==> src/rtl/mlsu_pkg.sv <==
`default_nettype none
// ============================================================================
// Package  : mlsu_pkg
// Brief    : Shared types and helpers for the MLSU request pre-decoder.
// Revision : 1.0
// ============================================================================
package mlsu_pkg;

  localparam int unsigned MLSU_ADDR_W = 64;
  localparam int unsigned MLSU_TILE_W = 8;
  localparam int unsigned MLSU_ID_W   = 4;

  localparam logic [1:0] c_mop_row     = 2'b00;
  localparam logic [1:0] c_mop_col     = 2'b01;
  localparam logic [1:0] c_mop_bcast   = 2'b10;
  localparam logic [1:0] c_mop_illegal = 2'b11;

  // Bit position equals the mop encoding, so a decoded mode is simply 1 << mop.
  typedef enum logic [2:0] {
    M_MODE_ROW   = 3'b001,
    M_MODE_COL   = 3'b010,
    M_MODE_BCAST = 3'b100
  } m_mode_oh_e;

  typedef struct packed {
    logic [MLSU_ID_W-1:0]   id;
    m_mode_oh_e             mode;
    logic [MLSU_ADDR_W-1:0] addr;
    logic [MLSU_TILE_W-1:0] row_idx;
    logic                   last;
    logic [1:0]             sew;
    logic [3:0]             md;
    logic                   is_load;
    logic                   vm;
  } mlsu_predec_row_t;

  function automatic logic [2:0] mop_to_mode_oh(input logic [1:0] mop);
    logic [2:0] mode;
    case (mop)
      c_mop_row:   mode = M_MODE_ROW;
      c_mop_col:   mode = M_MODE_COL;
      c_mop_bcast: mode = M_MODE_BCAST;
      default:     mode = 3'b000;
    endcase
    return mode;
  endfunction

endpackage
`default_nettype wire

==> src/rtl/mlsu_tile_predecoder_queue_flow.sv <==
`default_nettype none
// ============================================================================
// Module   : QueueFlow
// Brief    : Registered FIFO (no fall-through) with synchronous flush.
// Revision : 1.0
// ============================================================================
module QueueFlow #(
  parameter type         T     = logic [7:0],
  parameter int unsigned DEPTH = 2
) (
  input  logic clk_i,
  input  logic rst_i,
  input  logic flush_i,
  input  logic enq_valid_i,
  output logic enq_ready_o,
  input  T     enq_data_i,
  output logic deq_valid_o,
  input  logic deq_ready_i,
  output T     deq_data_o
);

  localparam int unsigned c_ptr_w = (DEPTH > 1) ? $clog2(DEPTH) : 1;
  localparam int unsigned c_cnt_w = $clog2(DEPTH + 1);

  T                   r_mem [DEPTH];
  logic [c_ptr_w-1:0] r_wr_ptr;
  logic [c_ptr_w-1:0] r_rd_ptr;
  logic [c_cnt_w-1:0] r_count;

  logic w_full;
  logic w_enq_fire;
  logic w_deq_fire;

  function automatic logic [c_ptr_w-1:0] next_ptr(input logic [c_ptr_w-1:0] ptr);
    return (ptr == c_ptr_w'(DEPTH - 1)) ? '0 : ptr + 1'b1;
  endfunction

  assign w_full      = (r_count == c_cnt_w'(DEPTH));
  assign deq_valid_o = (r_count != '0);
  assign deq_data_o  = r_mem[r_rd_ptr];
  // A dequeue in the same cycle frees the slot, so a full queue still accepts.
  assign enq_ready_o = !w_full || deq_ready_i;
  assign w_enq_fire  = enq_valid_i && enq_ready_o;
  assign w_deq_fire  = deq_valid_o && deq_ready_i;

  always_ff @(posedge clk_i or posedge rst_i) begin
    if (rst_i) begin
      for (int i = 0; i < int'(DEPTH); i++) r_mem[i] <= '0;
      r_wr_ptr <= '0;
      r_rd_ptr <= '0;
      r_count  <= '0;
    end else if (flush_i) begin
      r_wr_ptr <= '0;
      r_rd_ptr <= '0;
      r_count  <= '0;
    end else begin
      if (w_enq_fire) begin
        r_mem[r_wr_ptr] <= enq_data_i;
        r_wr_ptr        <= next_ptr(r_wr_ptr);
      end
      if (w_deq_fire) r_rd_ptr <= next_ptr(r_rd_ptr);
      case ({w_enq_fire, w_deq_fire})
        2'b10:   r_count <= r_count + 1'b1;
        2'b01:   r_count <= r_count - 1'b1;
        default: r_count <= r_count;
      endcase
    end
  end

endmodule
`default_nettype wire

==> src/rtl/mlsu_tile_predecoder.sv <==
`default_nettype none
// ============================================================================
// Module   : mlsu_tile_predecoder
// Brief    : Expands one matrix load/store request into per-row requests.
// Revision : 1.0
// ============================================================================
module mlsu_tile_predecoder
  import mlsu_pkg::*;
#(
  parameter int unsigned ADDR_W = 64,
  parameter int unsigned TILE_W = 8,
  parameter int unsigned ID_W   = 4,
  parameter int unsigned DEPTH  = 2
) (
  input  logic              clk_i,
  input  logic              rst_i,
  input  logic              req_valid_i,
  output logic              req_ready_o,
  input  logic [ID_W-1:0]   req_id_i,
  input  logic [1:0]        req_mop_i,
  input  logic [ADDR_W-1:0] req_base_addr_i,
  input  logic [ADDR_W-1:0] req_stride_i,
  input  logic [1:0]        req_sew_i,
  input  logic [TILE_W-1:0] req_tile_i,
  input  logic [3:0]        req_md_i,
  input  logic              req_is_load_i,
  input  logic              req_vm_i,
  input  logic              flush_i,
  output logic              out_valid_o,
  input  logic              out_ready_i,
  output logic [ID_W-1:0]   out_id_o,
  output logic [2:0]        out_mode_o,
  output logic [ADDR_W-1:0] out_addr_o,
  output logic [TILE_W-1:0] out_row_idx_o,
  output logic              out_last_o,
  output logic [1:0]        out_sew_o,
  output logic [3:0]        out_md_o,
  output logic              out_is_load_o,
  output logic              out_vm_o,
  output logic              err_valid_o,
  output logic [ID_W-1:0]   err_id_o,
  output logic              busy_o
);

  localparam logic [0:0] S_IDLE = 1'b0;
  localparam logic [0:0] S_GEN  = 1'b1;

  // Same fields as mlsu_predec_row_t, sized by this instance's parameters.
  typedef struct packed {
    logic [ID_W-1:0]   id;
    logic [2:0]        mode;
    logic [ADDR_W-1:0] addr;
    logic [TILE_W-1:0] row_idx;
    logic              last;
    logic [1:0]        sew;
    logic [3:0]        md;
    logic              is_load;
    logic              vm;
  } row_t;

  logic [0:0]        r_state;
  logic [ID_W-1:0]   r_id;
  logic [1:0]        r_mop;
  logic [ADDR_W-1:0] r_addr;
  logic [ADDR_W-1:0] r_stride;
  logic [1:0]        r_sew;
  logic [3:0]        r_md;
  logic              r_is_load;
  logic              r_vm;
  logic [TILE_W-1:0] r_rows_left;
  logic [TILE_W-1:0] r_idx;
  logic              r_err_valid;
  logic [ID_W-1:0]   r_err_id;

  logic              w_enq_valid;
  logic              w_enq_ready;
  logic              w_enq_fire;
  logic              w_last;
  logic              w_accept;
  logic [ADDR_W-1:0] w_addr_step;
  row_t              w_enq_row;
  row_t              w_deq_row;

  assign w_enq_valid = (r_state == S_GEN);
  assign w_enq_fire  = w_enq_valid && w_enq_ready;
  assign w_last      = (r_rows_left == TILE_W'(1));
  assign req_ready_o = !flush_i &&
                       ((r_state == S_IDLE) || ((r_state == S_GEN) && w_last && w_enq_ready));
  assign w_accept    = req_valid_i && req_ready_o;

  always_comb begin
    w_addr_step = '0;
    case (r_mop)
      c_mop_row: w_addr_step = r_stride;
      c_mop_col: w_addr_step = ADDR_W'(1) << r_sew;
      default:   w_addr_step = '0;
    endcase
  end

  always_comb begin
    w_enq_row         = '0;
    w_enq_row.id      = r_id;
    w_enq_row.mode    = mop_to_mode_oh(r_mop);
    w_enq_row.addr    = r_addr;
    w_enq_row.row_idx = r_idx;
    w_enq_row.last    = w_last;
    w_enq_row.sew     = r_sew;
    w_enq_row.md      = r_md;
    w_enq_row.is_load = r_is_load;
    w_enq_row.vm      = r_vm;
  end

  // An accept on the final enqueue overrides the return to idle so the next tile follows without a bubble.
  always_ff @(posedge clk_i or posedge rst_i) begin
    if (rst_i) begin
      r_state     <= S_IDLE;
      r_id        <= '0;
      r_mop       <= '0;
      r_addr      <= '0;
      r_stride    <= '0;
      r_sew       <= '0;
      r_md        <= '0;
      r_is_load   <= 1'b0;
      r_vm        <= 1'b0;
      r_rows_left <= '0;
      r_idx       <= '0;
      r_err_valid <= 1'b0;
      r_err_id    <= '0;
    end else if (flush_i) begin
      r_state     <= S_IDLE;
      r_rows_left <= '0;
      r_idx       <= '0;
      r_err_valid <= 1'b0;
    end else begin
      r_err_valid <= 1'b0;
      if (w_enq_fire) begin
        r_addr      <= r_addr + w_addr_step;
        r_rows_left <= r_rows_left - 1'b1;
        r_idx       <= r_idx + 1'b1;
        if (w_last) r_state <= S_IDLE;
      end
      if (w_accept) begin
        r_id      <= req_id_i;
        r_mop     <= req_mop_i;
        r_addr    <= req_base_addr_i;
        r_stride  <= req_stride_i;
        r_sew     <= req_sew_i;
        r_md      <= req_md_i;
        r_is_load <= req_is_load_i;
        r_vm      <= req_vm_i;
        r_idx     <= '0;
        if (req_mop_i == c_mop_illegal) begin
          r_err_valid <= 1'b1;
          r_err_id    <= req_id_i;
          r_rows_left <= '0;
        end else if (req_tile_i == '0) begin
          r_rows_left <= '0;
        end else begin
          r_rows_left <= req_tile_i;
          r_state     <= S_GEN;
        end
      end
    end
  end

  QueueFlow #(
    .T     (row_t),
    .DEPTH (DEPTH)
  ) u_queue (
    .clk_i       (clk_i),
    .rst_i       (rst_i),
    .flush_i     (flush_i),
    .enq_valid_i (w_enq_valid),
    .enq_ready_o (w_enq_ready),
    .enq_data_i  (w_enq_row),
    .deq_valid_o (out_valid_o),
    .deq_ready_i (out_ready_i),
    .deq_data_o  (w_deq_row)
  );

  assign out_id_o      = w_deq_row.id;
  assign out_mode_o    = w_deq_row.mode;
  assign out_addr_o    = w_deq_row.addr;
  assign out_row_idx_o = w_deq_row.row_idx;
  assign out_last_o    = w_deq_row.last;
  assign out_sew_o     = w_deq_row.sew;
  assign out_md_o      = w_deq_row.md;
  assign out_is_load_o = w_deq_row.is_load;
  assign out_vm_o      = w_deq_row.vm;
  assign err_valid_o   = r_err_valid;
  assign err_id_o      = r_err_id;
  assign busy_o        = (r_state == S_GEN) || out_valid_o;

endmodule
`default_nettype wire
==> config.mk <==
export PLATFORM = asap7
export DESIGN_NAME = mlsu_tile_predecoder
export DESIGN_NICKNAME = d
export VERILOG_FILES = /design/src/rtl/mlsu_pkg.sv /design/src/rtl/mlsu_tile_predecoder_queue_flow.sv /design/src/rtl/mlsu_tile_predecoder.sv
export SDC_FILE = /design/constraint.sdc
export NUM_CORES = 1
export LEC_CHECK = 0
export ABC_AREA = 1
export BUFFER_PORTS_ARGS = -buffer_cell BUFx4_ASAP7_75t_R
export CORE_UTILIZATION = 40
export CORNER = TC
export CTS_CLUSTER_SIZE = 12
export DETAILED_ROUTE_END_ITERATION = 12
export PLACE_DENSITY = 0.62
export SYNTH_ARGS = -nofsm -noshare
export SYNTH_HDL_FRONTEND = slang
export SYNTH_SLANG_ARGS = --single-unit
==> constraint.sdc <==
# times in ps, capacitances in fF
create_clock -name clk_i -period 2400 [get_ports clk_i]
set_input_delay 480 -clock clk_i [delete_from_list [all_inputs] [get_ports clk_i]]
set_output_delay 480 -clock clk_i [all_outputs]
set_load 5 [all_outputs]
Word level (Yosys, flattened, before mapping)
Cells that the tools add are included.
{ "op_classes": {"n_reduce_logical": 24, "bitwise": 4, "eq_ne": 7, "multipliers": 0, "shift": 1, "mux": 35, "add_sub_neg": 7, "magnitude_cmp": 3, "div": 0} }
{ "ops": {"columns": ["op", "count"], "rows": [
  ["2-to-1 mux 88 bit", 4],
  ["bitwise mux 176 bit", 1],
  ["2-to-1 mux 64 bit", 2],
  ["case mux 64 bit (2 select lines)", 1],
  ["demux 88 bit (select 1 bit)", 1],
  ["adder 64 bit", 1],
  ["2-to-1 mux 8 bit", 8],
  ["left shift 1 x 2 -> 64 bit (first input constant)", 1],
  ["2-to-1 mux 1 bit", 15],
  ["case mux 3 bit (3 select lines)", 1],
  ["adder 8 x 1 -> 8 bit (second input constant)", 1],
  ["== test 2 bit (second input constant)", 4],
  ["== test 8 x 1 -> 1 bit (second input constant)", 1],
  ["zero test 8 bit", 1],
  ["nonzero test 2 bit", 4],
  ["subtractor 8 x 1 -> 8 bit (second input constant)", 1],
  ["logical AND 1 bit", 7],
  ["AND reduction 2 bit", 3],
  ["nonzero test 3 bit", 2],
  ["== test 2 x 1 -> 1 bit (second input constant)", 2],
  [">= comparator 2 bit (second input constant)", 2],
  ["NOT 1 -> 2 bit", 2],
  ["case mux 2 bit (2 select lines)", 1],
  ["logical OR 1 bit", 3],
  ["other kinds (9)", 12]
]} }
{ "word_totals": {"elab_cells": 115, "latch_bits": 0, "memories": 0, "ram_bits": 0, "input_bits": 155, "register_bits": 344, "romBits": 0, "output_inout_bits": 96} }

Logic depth before layout (Yosys ltp)
Gate-level depths: netlist (run 1).
{ "logic_depth": {"word_depth": 9, "ltp_mapped": 19, "depth_no_buf": 17} }

Cells and area by module
A second synthesis (run 1) with hierarchy kept.
{ "hier_totals": {"cells_unflattened": 3208, "area_unflattened_um2": 384.518} }
{ "by_module_without_submodules": {"columns": ["mod", "cells_each", "area_each_um2", "seq_area_each_um2", "instances"], "rows": [
  ["mlsu_tile_predecoder", 2124, 243.049, 62.169, 1],
  ["QueueFlow", 1084, 141.470, 68.234, 1]
]} }

Least setup slack after synthesis (run 1)
OpenSTA, ideal clock, no wires.
{ "synth_path": {"kind": "in2out", "from": "in out_ready_i", "to": "out req_ready_o", "arrival_time_ps": 593.5, "slack_ps": 1326.5, "stages": 6, "required_time_ps": 1920.0, "n_path_buf": 0, "cell_sequence": "INVx1 AND3x1 INVx1 AO21x1 NAND2x1 INVx1"} }
{ "synth_between": {"elab_chain_cells": 4} }
{ "synth_rtl": {"columns": ["element", "line_no", "text"], "rows": [
  ["from (decl)", "mlsu_tile_predecoder.sv:30", "input logic out_ready_i,"],
  ["logical OR 1 bit", "mlsu_tile_predecoder_queue_flow.sv:42", "assign enq_ready_o = !w_full || deq_ready_i;"],
  ["logical AND 1 bit", "mlsu_tile_predecoder.sv:88", "((r_state == S_IDLE) || ((r_state == S_GEN) && w_last && w_enq_ready));"],
  ["logical OR 1 bit", "mlsu_tile_predecoder.sv:88", null],
  ["logical AND 1 bit", "mlsu_tile_predecoder.sv:87", "assign req_ready_o = !flush_i &&"],
  ["to (decl)", "mlsu_tile_predecoder.sv:18", "output logic req_ready_o,"]
]} }
Every way passes these cells.

Worst setup path after layout (run 1)
Same ends and word-level chain as after synthesis.

==> flow_metrics.env, run 1 <==
export IMPL_yosys_area_top_type="DFFASRHQNx1"
export IMPL_ys_warn_count=1
export IMPL_final_setup_viol_count=0
export IMPL_avgViaCountPerCell=7.24
export IMPL_grt_overflow_total=0
export IMPL_drive_gt1_share_pct=19.8
export IMPL_path_cells="BUFx4, INVx1, AND3x1, INVx1, AO21x1, NAND2x1, INVx1, BUFx4"
export IMPL_final_cell_area_um2=428
export IMPL_first_iter_violations=563
export IMPL_syn_avg_cell_area_um2=0.128
export IMPL_postSynthCellCount=2939
export IMPL_io_buffer_count=250
export IMPL_fin_crit_sh_pct=47.1
export IMPL_grt_pass1_wl_um=13900
export IMPL_slew_viol_final=0
export IMPL_design_core_area_um2=934
export IMPL_hp_class="reg2reg"
export IMPL_cp_required_ps=1920
export IMPL_path_max_fanout=4
export IMPL_period_minus_slack_ps=1129
export IMPL_rows=113
export IMPL_placed_area_um2=416
export IMPL_start_kind="primary input"
export IMPL_ys_async_sr_fraction_pct=100
export IMPL_maxCapViolCount=0
export IMPL_worstSetupPathType="in2out"
export IMPL_pwr_density_cell_nw_per_um2=2450
export IMPL_globalplace_congestion=0.603
export IMPL_cts_tree="done"
export IMPL_synth_distinct_cells=37
export IMPL_p_leak_uw=0.298
export IMPL_numPlacedInstances=3712
export IMPL_clk_path_buf_depth=3
export IMPL_yosys_top_cells_count="454 x NOR2x1, 344 x DFFASRHQNx1, 319 x AO21x1, 319 x AOI21x1, 315 x INVx1"
export IMPL_die_w_um=32.6
export IMPL_n_fill_cell=5133
export IMPL_critPathBufInv=5
export IMPL_hold_ws_ps=58.0
export IMPL_endpoint_kind="output pin"
export IMPL_ys_flop_type="DFFASRHQNx1"
export IMPL_ys_seq_area_share_pct=34.7
export IMPL_cp_slowest_cell="BUFx4"
export IMPL_cts_htree_levels=2
export IMPL_fin_cells=3752
export IMPL_ctsHoldBuffers=0
export IMPL_pin_count=251
export IMPL_rsz0062_at_grt="no"
export IMPL_slew_headroom_pct=10.7
export IMPL_critPathLaunch="out_ready_i"
export IMPL_cp_arrival_ps=649
export IMPL_preCtsSetupSlack_ps=1239
export IMPL_vdd_drop_max_uv=667
export IMPL_synth_most_common_cell="NOR2x1"
export IMPL_hold_viol=0
export IMPL_finalClockSkew_ps=11.7
export IMPL_wl_per_cell_um=2.44
export IMPL_cts_resized_gates=0
export IMPL_route_detailed_drc=0
export IMPL_setup_ws_ps=1271
export IMPL_hold_path_depth=1
export IMPL_cts_made_buffers=34
export IMPL_hpwlAfterDp_um=7190
export IMPL_grt_pass1_vias=24200
export IMPL_clock_fmax_mhz=885
export IMPL_crit_cells=8
export IMPL_synth_area_um2=376
export IMPL_crit_top_cell="INVx1"
export IMPL_die_area_um2=1070
export IMPL_fin_setup_tns_ps=0
export IMPL_clkSinkCount=344
export IMPL_worst_pin_slew_ps=286
export IMPL_r2r_cells=9
export IMPL_synthDominantCellAreaShare_pct=34.7
export IMPL_r2r_start="r_rows_left[2]"
export IMPL_synth_seq_cells=344
export IMPL_status="complete, no violations"
export IMPL_postCtsSetupRepairBufs=0
export IMPL_ant_nets=0
export IMPL_start_util_pct=40.2
export IMPL_slowest_delay_ps=33
export IMPL_layout_nets=3622
export IMPL_globalRouteTotalUtil_pct=10.2
export IMPL_die_height_um=32.6
export IMPL_hp_start="u_queue.r_mem[83]"
export IMPL_finalWirelength_um=9160
export IMPL_path_delay_family="buffers and inverters"
export IMPL_clk_pin_slew_worst_paths_ps=12
export IMPL_grt_start_max_net_pins=124
export IMPL_num_antenna_cells=0
export IMPL_drt_pass1_iterations=4
export IMPL_vias=27200
export IMPL_synth_area_leaders="DFFASRHQNx1 35%, NOR2x1 11%, AOI21x1 9.9%"
export IMPL_area_delta_synth_final_pct=14.0
export IMPL_reg2reg_slack_ps=1605
export IMPL_clkLatencyLatePin_ps=98
export IMPL_clockRootBuffer="BUFx8"
==> metal layers <==
layer | part of all wire (%) | vias to the layer above | GRT usage [%] | wire length (um)
M1 | - | 10200 | - | -
M2 | 42 | 15400 | 25.8 | 3820
M3 | 47 | 1304 | 20.0 | 4340
M4 | 7.9 | 216 | 2.27 | 724
M5 | 3.1 | 0 | 2.09 | 281
M6 | 0 | 0 | 0 | 0
M7 | 0 | - | 0 | 0
==> cell families (layout without fill, tap and decap cells) <==
logic type / count (synthesis) / count (layout) / share of synthesized area [%]
AND/OR/NAND/NOR: 1053 / 1053 / 26.9
AO/OA/AOI/OAI: 1018 / 1018 / 29.2
buffers and inverters: 476 / 663 / 7.20
XOR/XNOR: 46 / 46 / 1.96
adder cells (fa/ha/maj): 1 / 1 / 0.0543
flip-flops: 344 / 344 / 34.7
other: 1 / 344 / 0.0116
==> where the power goes <==
part	total [uW]	switching [uW]	internal [uW]	leakage, uW
Combinational	586	348	238	0.220
Clock	164	70.1	93.7	0.0175
Sequential	301	54.2	246	0.0602
Total	1050	473	578	0.298
==> worst reg2reg max path, delay by kind of cell (launching register included) <==
kind | cells | stage delay [ps]
and+or+nand+nor | 4 | 367
buffers and inverters | 2 | 210
AOI/OAI and AO/OA | 3 | 113
DFF | 1 | 74
==> state kept, by name (all words and copies together) (netlist names), 4 cells and up <==
name	cells
u_queue.r_mem	176
r_stride	64
r_addr	64
r_idx	8
r_id	4
r_md	4
err_id_o	4
r_rows_left	8
==> cell type report <==
class | instances | area (um^2) | share of cell area [%]
Multi-Input combinational cell | 2118 | 218 | 51.0
Sequential cell | 344 | 130 | 30.5
Timing Repair Buffer | 276 | 28.7 | 6.70
Inverter | 348 | 15.8 | 3.70
Tie cell | 344 | 15.0 | 3.51
Clock buffer | 36 | 10.5 | 2.44
Tap cell | 283 | 8.25 | 1.93
Clock inverter | 3 | 1.25 | 0.293
==> cells in the final DEF, fill, tap and decap left out, types with 46 or more instances in the layout <==
cell type | synthesis | final
AO21x1 | 319 | 319
DFFASRHQNx1 | 344 | 344
AND3x1 | 47 | 47
NOR2x1 | 454 | 454
INVx1 | 315 | 312
OA21x2 | 46 | 46
NOR2x2 | 48 | 48
BUFx4 | 1 | 250
NAND2x2 | 55 | 55
OAI21x1 | 309 | 309
TIEHIx1 | 1 | 344
NAND2x1 | 222 | 222
AND2x2 | 131 | 131
AOI21x1 | 319 | 319
XOR2x2 | 46 | 46
==> path summary, 6_finish.rpt <==
| check | to |
|---|---|
| worst max register to register | r_addr[23] |
| worst min register to register | u_queue.r_mem[83] |
| max in group asynchronous | r_stride[40] |
| worst min-delay path | u_queue.r_mem[83] |
| worst max-delay path | req_ready_o |
| min in group asynchronous | r_addr[11] |
==> per-stage QoR <==
| stage | utilization [%] | total power, uW |
|---|---|---|
| 2_1_floorplan | - | 792 |
| 3_3_place_gp | 44.5 | 889 |
| 3_5_place_dp | 44.5 | 891 |
| 4_1_cts | 45.8 | 1060 |
| 5_1_grt | 45.8 | 1090 |
| 6_report | 45.8 | 1050 |
Power figures use the tool's default switching activity.
==> inputs of run 2 (changes only) <==
- clock period: 2400 -> 1150 ps (I/O delays scaled with it)
==> flow_metrics.env, run 2 (synthesis gave the netlist of run 1 again) <==
export IMPL_status="finished, violations left"
export IMPL_violations="slew limit"
export IMPL_slowest_delay_ps=106
export IMPL_design_core_area_um2=934
export IMPL_grt_start_max_net_pins=154
export IMPL_slew_viol_final=45
export IMPL_period_minus_slack_ps=680
export IMPL_final_setup_viol_count=0
export IMPL_fin_cells=3749
export IMPL_crit_top_cell="NOR2x1"
export IMPL_num_antenna_cells=0
export IMPL_hp_class="reg2reg"
export IMPL_hold_end="u_queue.r_mem[83]"
export IMPL_drt_pass1_iterations=4
export IMPL_cts_tree="done"
export IMPL_largest_reg_flops=176
export IMPL_clkLatencyLatePin_ps=97
export IMPL_avgViaCountPerCell=7.19
export IMPL_top_regs="u_queue.r_mem: 176 flops, r_addr: 64 flops, r_stride: 64 flops"
export IMPL_fin_crit_sh_pct=59.1
export IMPL_preCtsSetupSlack_ps=410
export IMPL_globalplace_congestion=0.622
export IMPL_globalRouteTotalUtil_pct=10.3
export IMPL_switching_share_pct=44.9
export IMPL_finalWirelength_um=9160
export IMPL_die_height_um=32.6
export IMPL_p_clk_share_pct=15.3
export IMPL_endpoint_kind="flop"
export IMPL_hp_start="u_queue.r_mem[83]"
export IMPL_grt_overflow_total=0
export IMPL_numPlacedInstances=3711
export IMPL_p_switching_uw=982
export IMPL_die_area_um2=1070
export IMPL_final_common_cell="NOR2x1"
export IMPL_grt_pass1_vias=24400
export IMPL_hpwlAfterDp_um=7200
export IMPL_hold_path_depth=1
export IMPL_maxCapViolCount=0
export IMPL_clkSinkCount=344
export IMPL_worst_pin_slew_ps=376
export IMPL_critPathBufInv=3
export IMPL_r2r_start="r_mop[1]"
export IMPL_rsz0062_at_grt="no"
export IMPL_cts_made_buffers=34
export IMPL_layout_nets=3620
export IMPL_io_buffer_count=250
export IMPL_path_cells="NAND2x2, BUFx3, NOR2x1, XOR2x2, NOR2x1, AND2x2, NAND2x2, NOR2x1, INVx2, NOR2x1, INVx2, NOR2x1, OAI21x1, AOI21x1, OAI21x1"
export IMPL_clk_path_buf_depth=3
export IMPL_path_delay_family="simple AND/OR/NAND/NOR gates"
export IMPL_hold_viol=0
export IMPL_clockRootBuffer="BUFx8"
export IMPL_rows=113
export IMPL_r2r_cells=15
export IMPL_fin_setup_tns_ps=0
export IMPL_pwr_density_cell_nw_per_um2=5120
export IMPL_start_kind="flop"
export IMPL_ctsHoldBuffers=0
export IMPL_first_iter_violations=492
export IMPL_start_util_pct=40.2
export IMPL_wl_per_cell_um=2.44
export IMPL_layout_common_cells="454 x NOR2x1, 344 x DFFASRHQNx1, 344 x TIEHIx1"
export IMPL_max_flop_register="u_queue.r_mem"
export IMPL_drive_gt1_share_pct=19.7
export IMPL_reg2reg_slack_ps=470
export IMPL_ant_nets=0
export IMPL_postCtsSetupRepairBufs=0
export IMPL_cp_required_ps=1220
export IMPL_clock_fmax_mhz=1470
export IMPL_grt_pass1_wl_um=13900
export IMPL_vdd_drop_max_uv=1460
export IMPL_finalClockSkew_ps=11.5
export IMPL_internal_power_uw=1210
export IMPL_clk_pin_slew_worst_paths_ps=12
export IMPL_cp_slowest_cell="NAND2x2"
export IMPL_die_w_um=32.6
export IMPL_combPwrFrac_pct=55.9
export IMPL_area_delta_synth_final_pct=13.8
export IMPL_cts_htree_levels=2
export IMPL_cts_resized_gates=0
export IMPL_pin_count=251
export IMPL_cp_arrival_ps=750
export IMPL_p_leak_uw=0.297
export IMPL_setup_ws_ps=470
export IMPL_r2r_end="r_addr[49]"
export IMPL_slew_headroom_pct=-17.5
export IMPL_worstSetupPathType="reg2reg"
export IMPL_path_max_fanout=41
export IMPL_seqPwrFrac_pct=28.8
export IMPL_vias=27000
export IMPL_route_detailed_drc=0
run 2: how the worst max path moves through the flow:
stage,from,to,slack [ps],cells after the start
after floorplan,rst_i,err_id_o[0],450,1
after global placement,out_ready_i,r_addr[32],413,12
after detailed placement,out_ready_i,r_addr[35],410,12
after CTS,r_mop[1],r_addr[57],489,16
after global routing,r_mop[1],r_addr[57],455,16
final,r_mop[1],r_addr[49],470,15
run 2: per-layer routing:
layer  vias to the layer above  routed length (um)  GRT usage [%]
M1                       10200                   -              -
M2                       15300                3860           26.1
M3                        1228                4330           20.0
M4                         204                 706           2.17
M5                           0                 261           1.99
M6                           0                   0              0
M7                           -                   0              0
run 2: final cells by class:
| class | count | area, um^2 |
|---|---|---|
| fill | 5147 | 507 |
| multi-input combinational | 2118 | 218 |
| sequential | 344 | 130 |
| timing repair buffer | 274 | 28.3 |
| inverter | 348 | 15.9 |
| tie | 344 | 15.0 |
| clock buffer | 35 | 10.5 |
| tap | 283 | 8.25 |
| clock inverter | 3 | 0.831 |
run 2: metrics by stage:
step                total power (uW)  cell area [um^2]  hold WS [ps]  utilization (%)
floorplan                       1650               391          56.7                -
global placement                1850               416          58.6             44.5
detailed placement              1860               416          58.8             44.5
CTS                             2200               427          58.6             45.8
global route                    2270               427          60.6             45.8
finish                          2190               427          58.2             45.8
run 2: power by group through the flow:
stage          clock [uW]  combinational [uW]  sequential, uW
2_1_floorplan           0                1030             623
3_3_place_gp            0                1220             633
3_5_place_dp            0                1220             634
4_1_cts               340                1230             630
5_1_grt               352                1280             639
6_report              335                1220             629
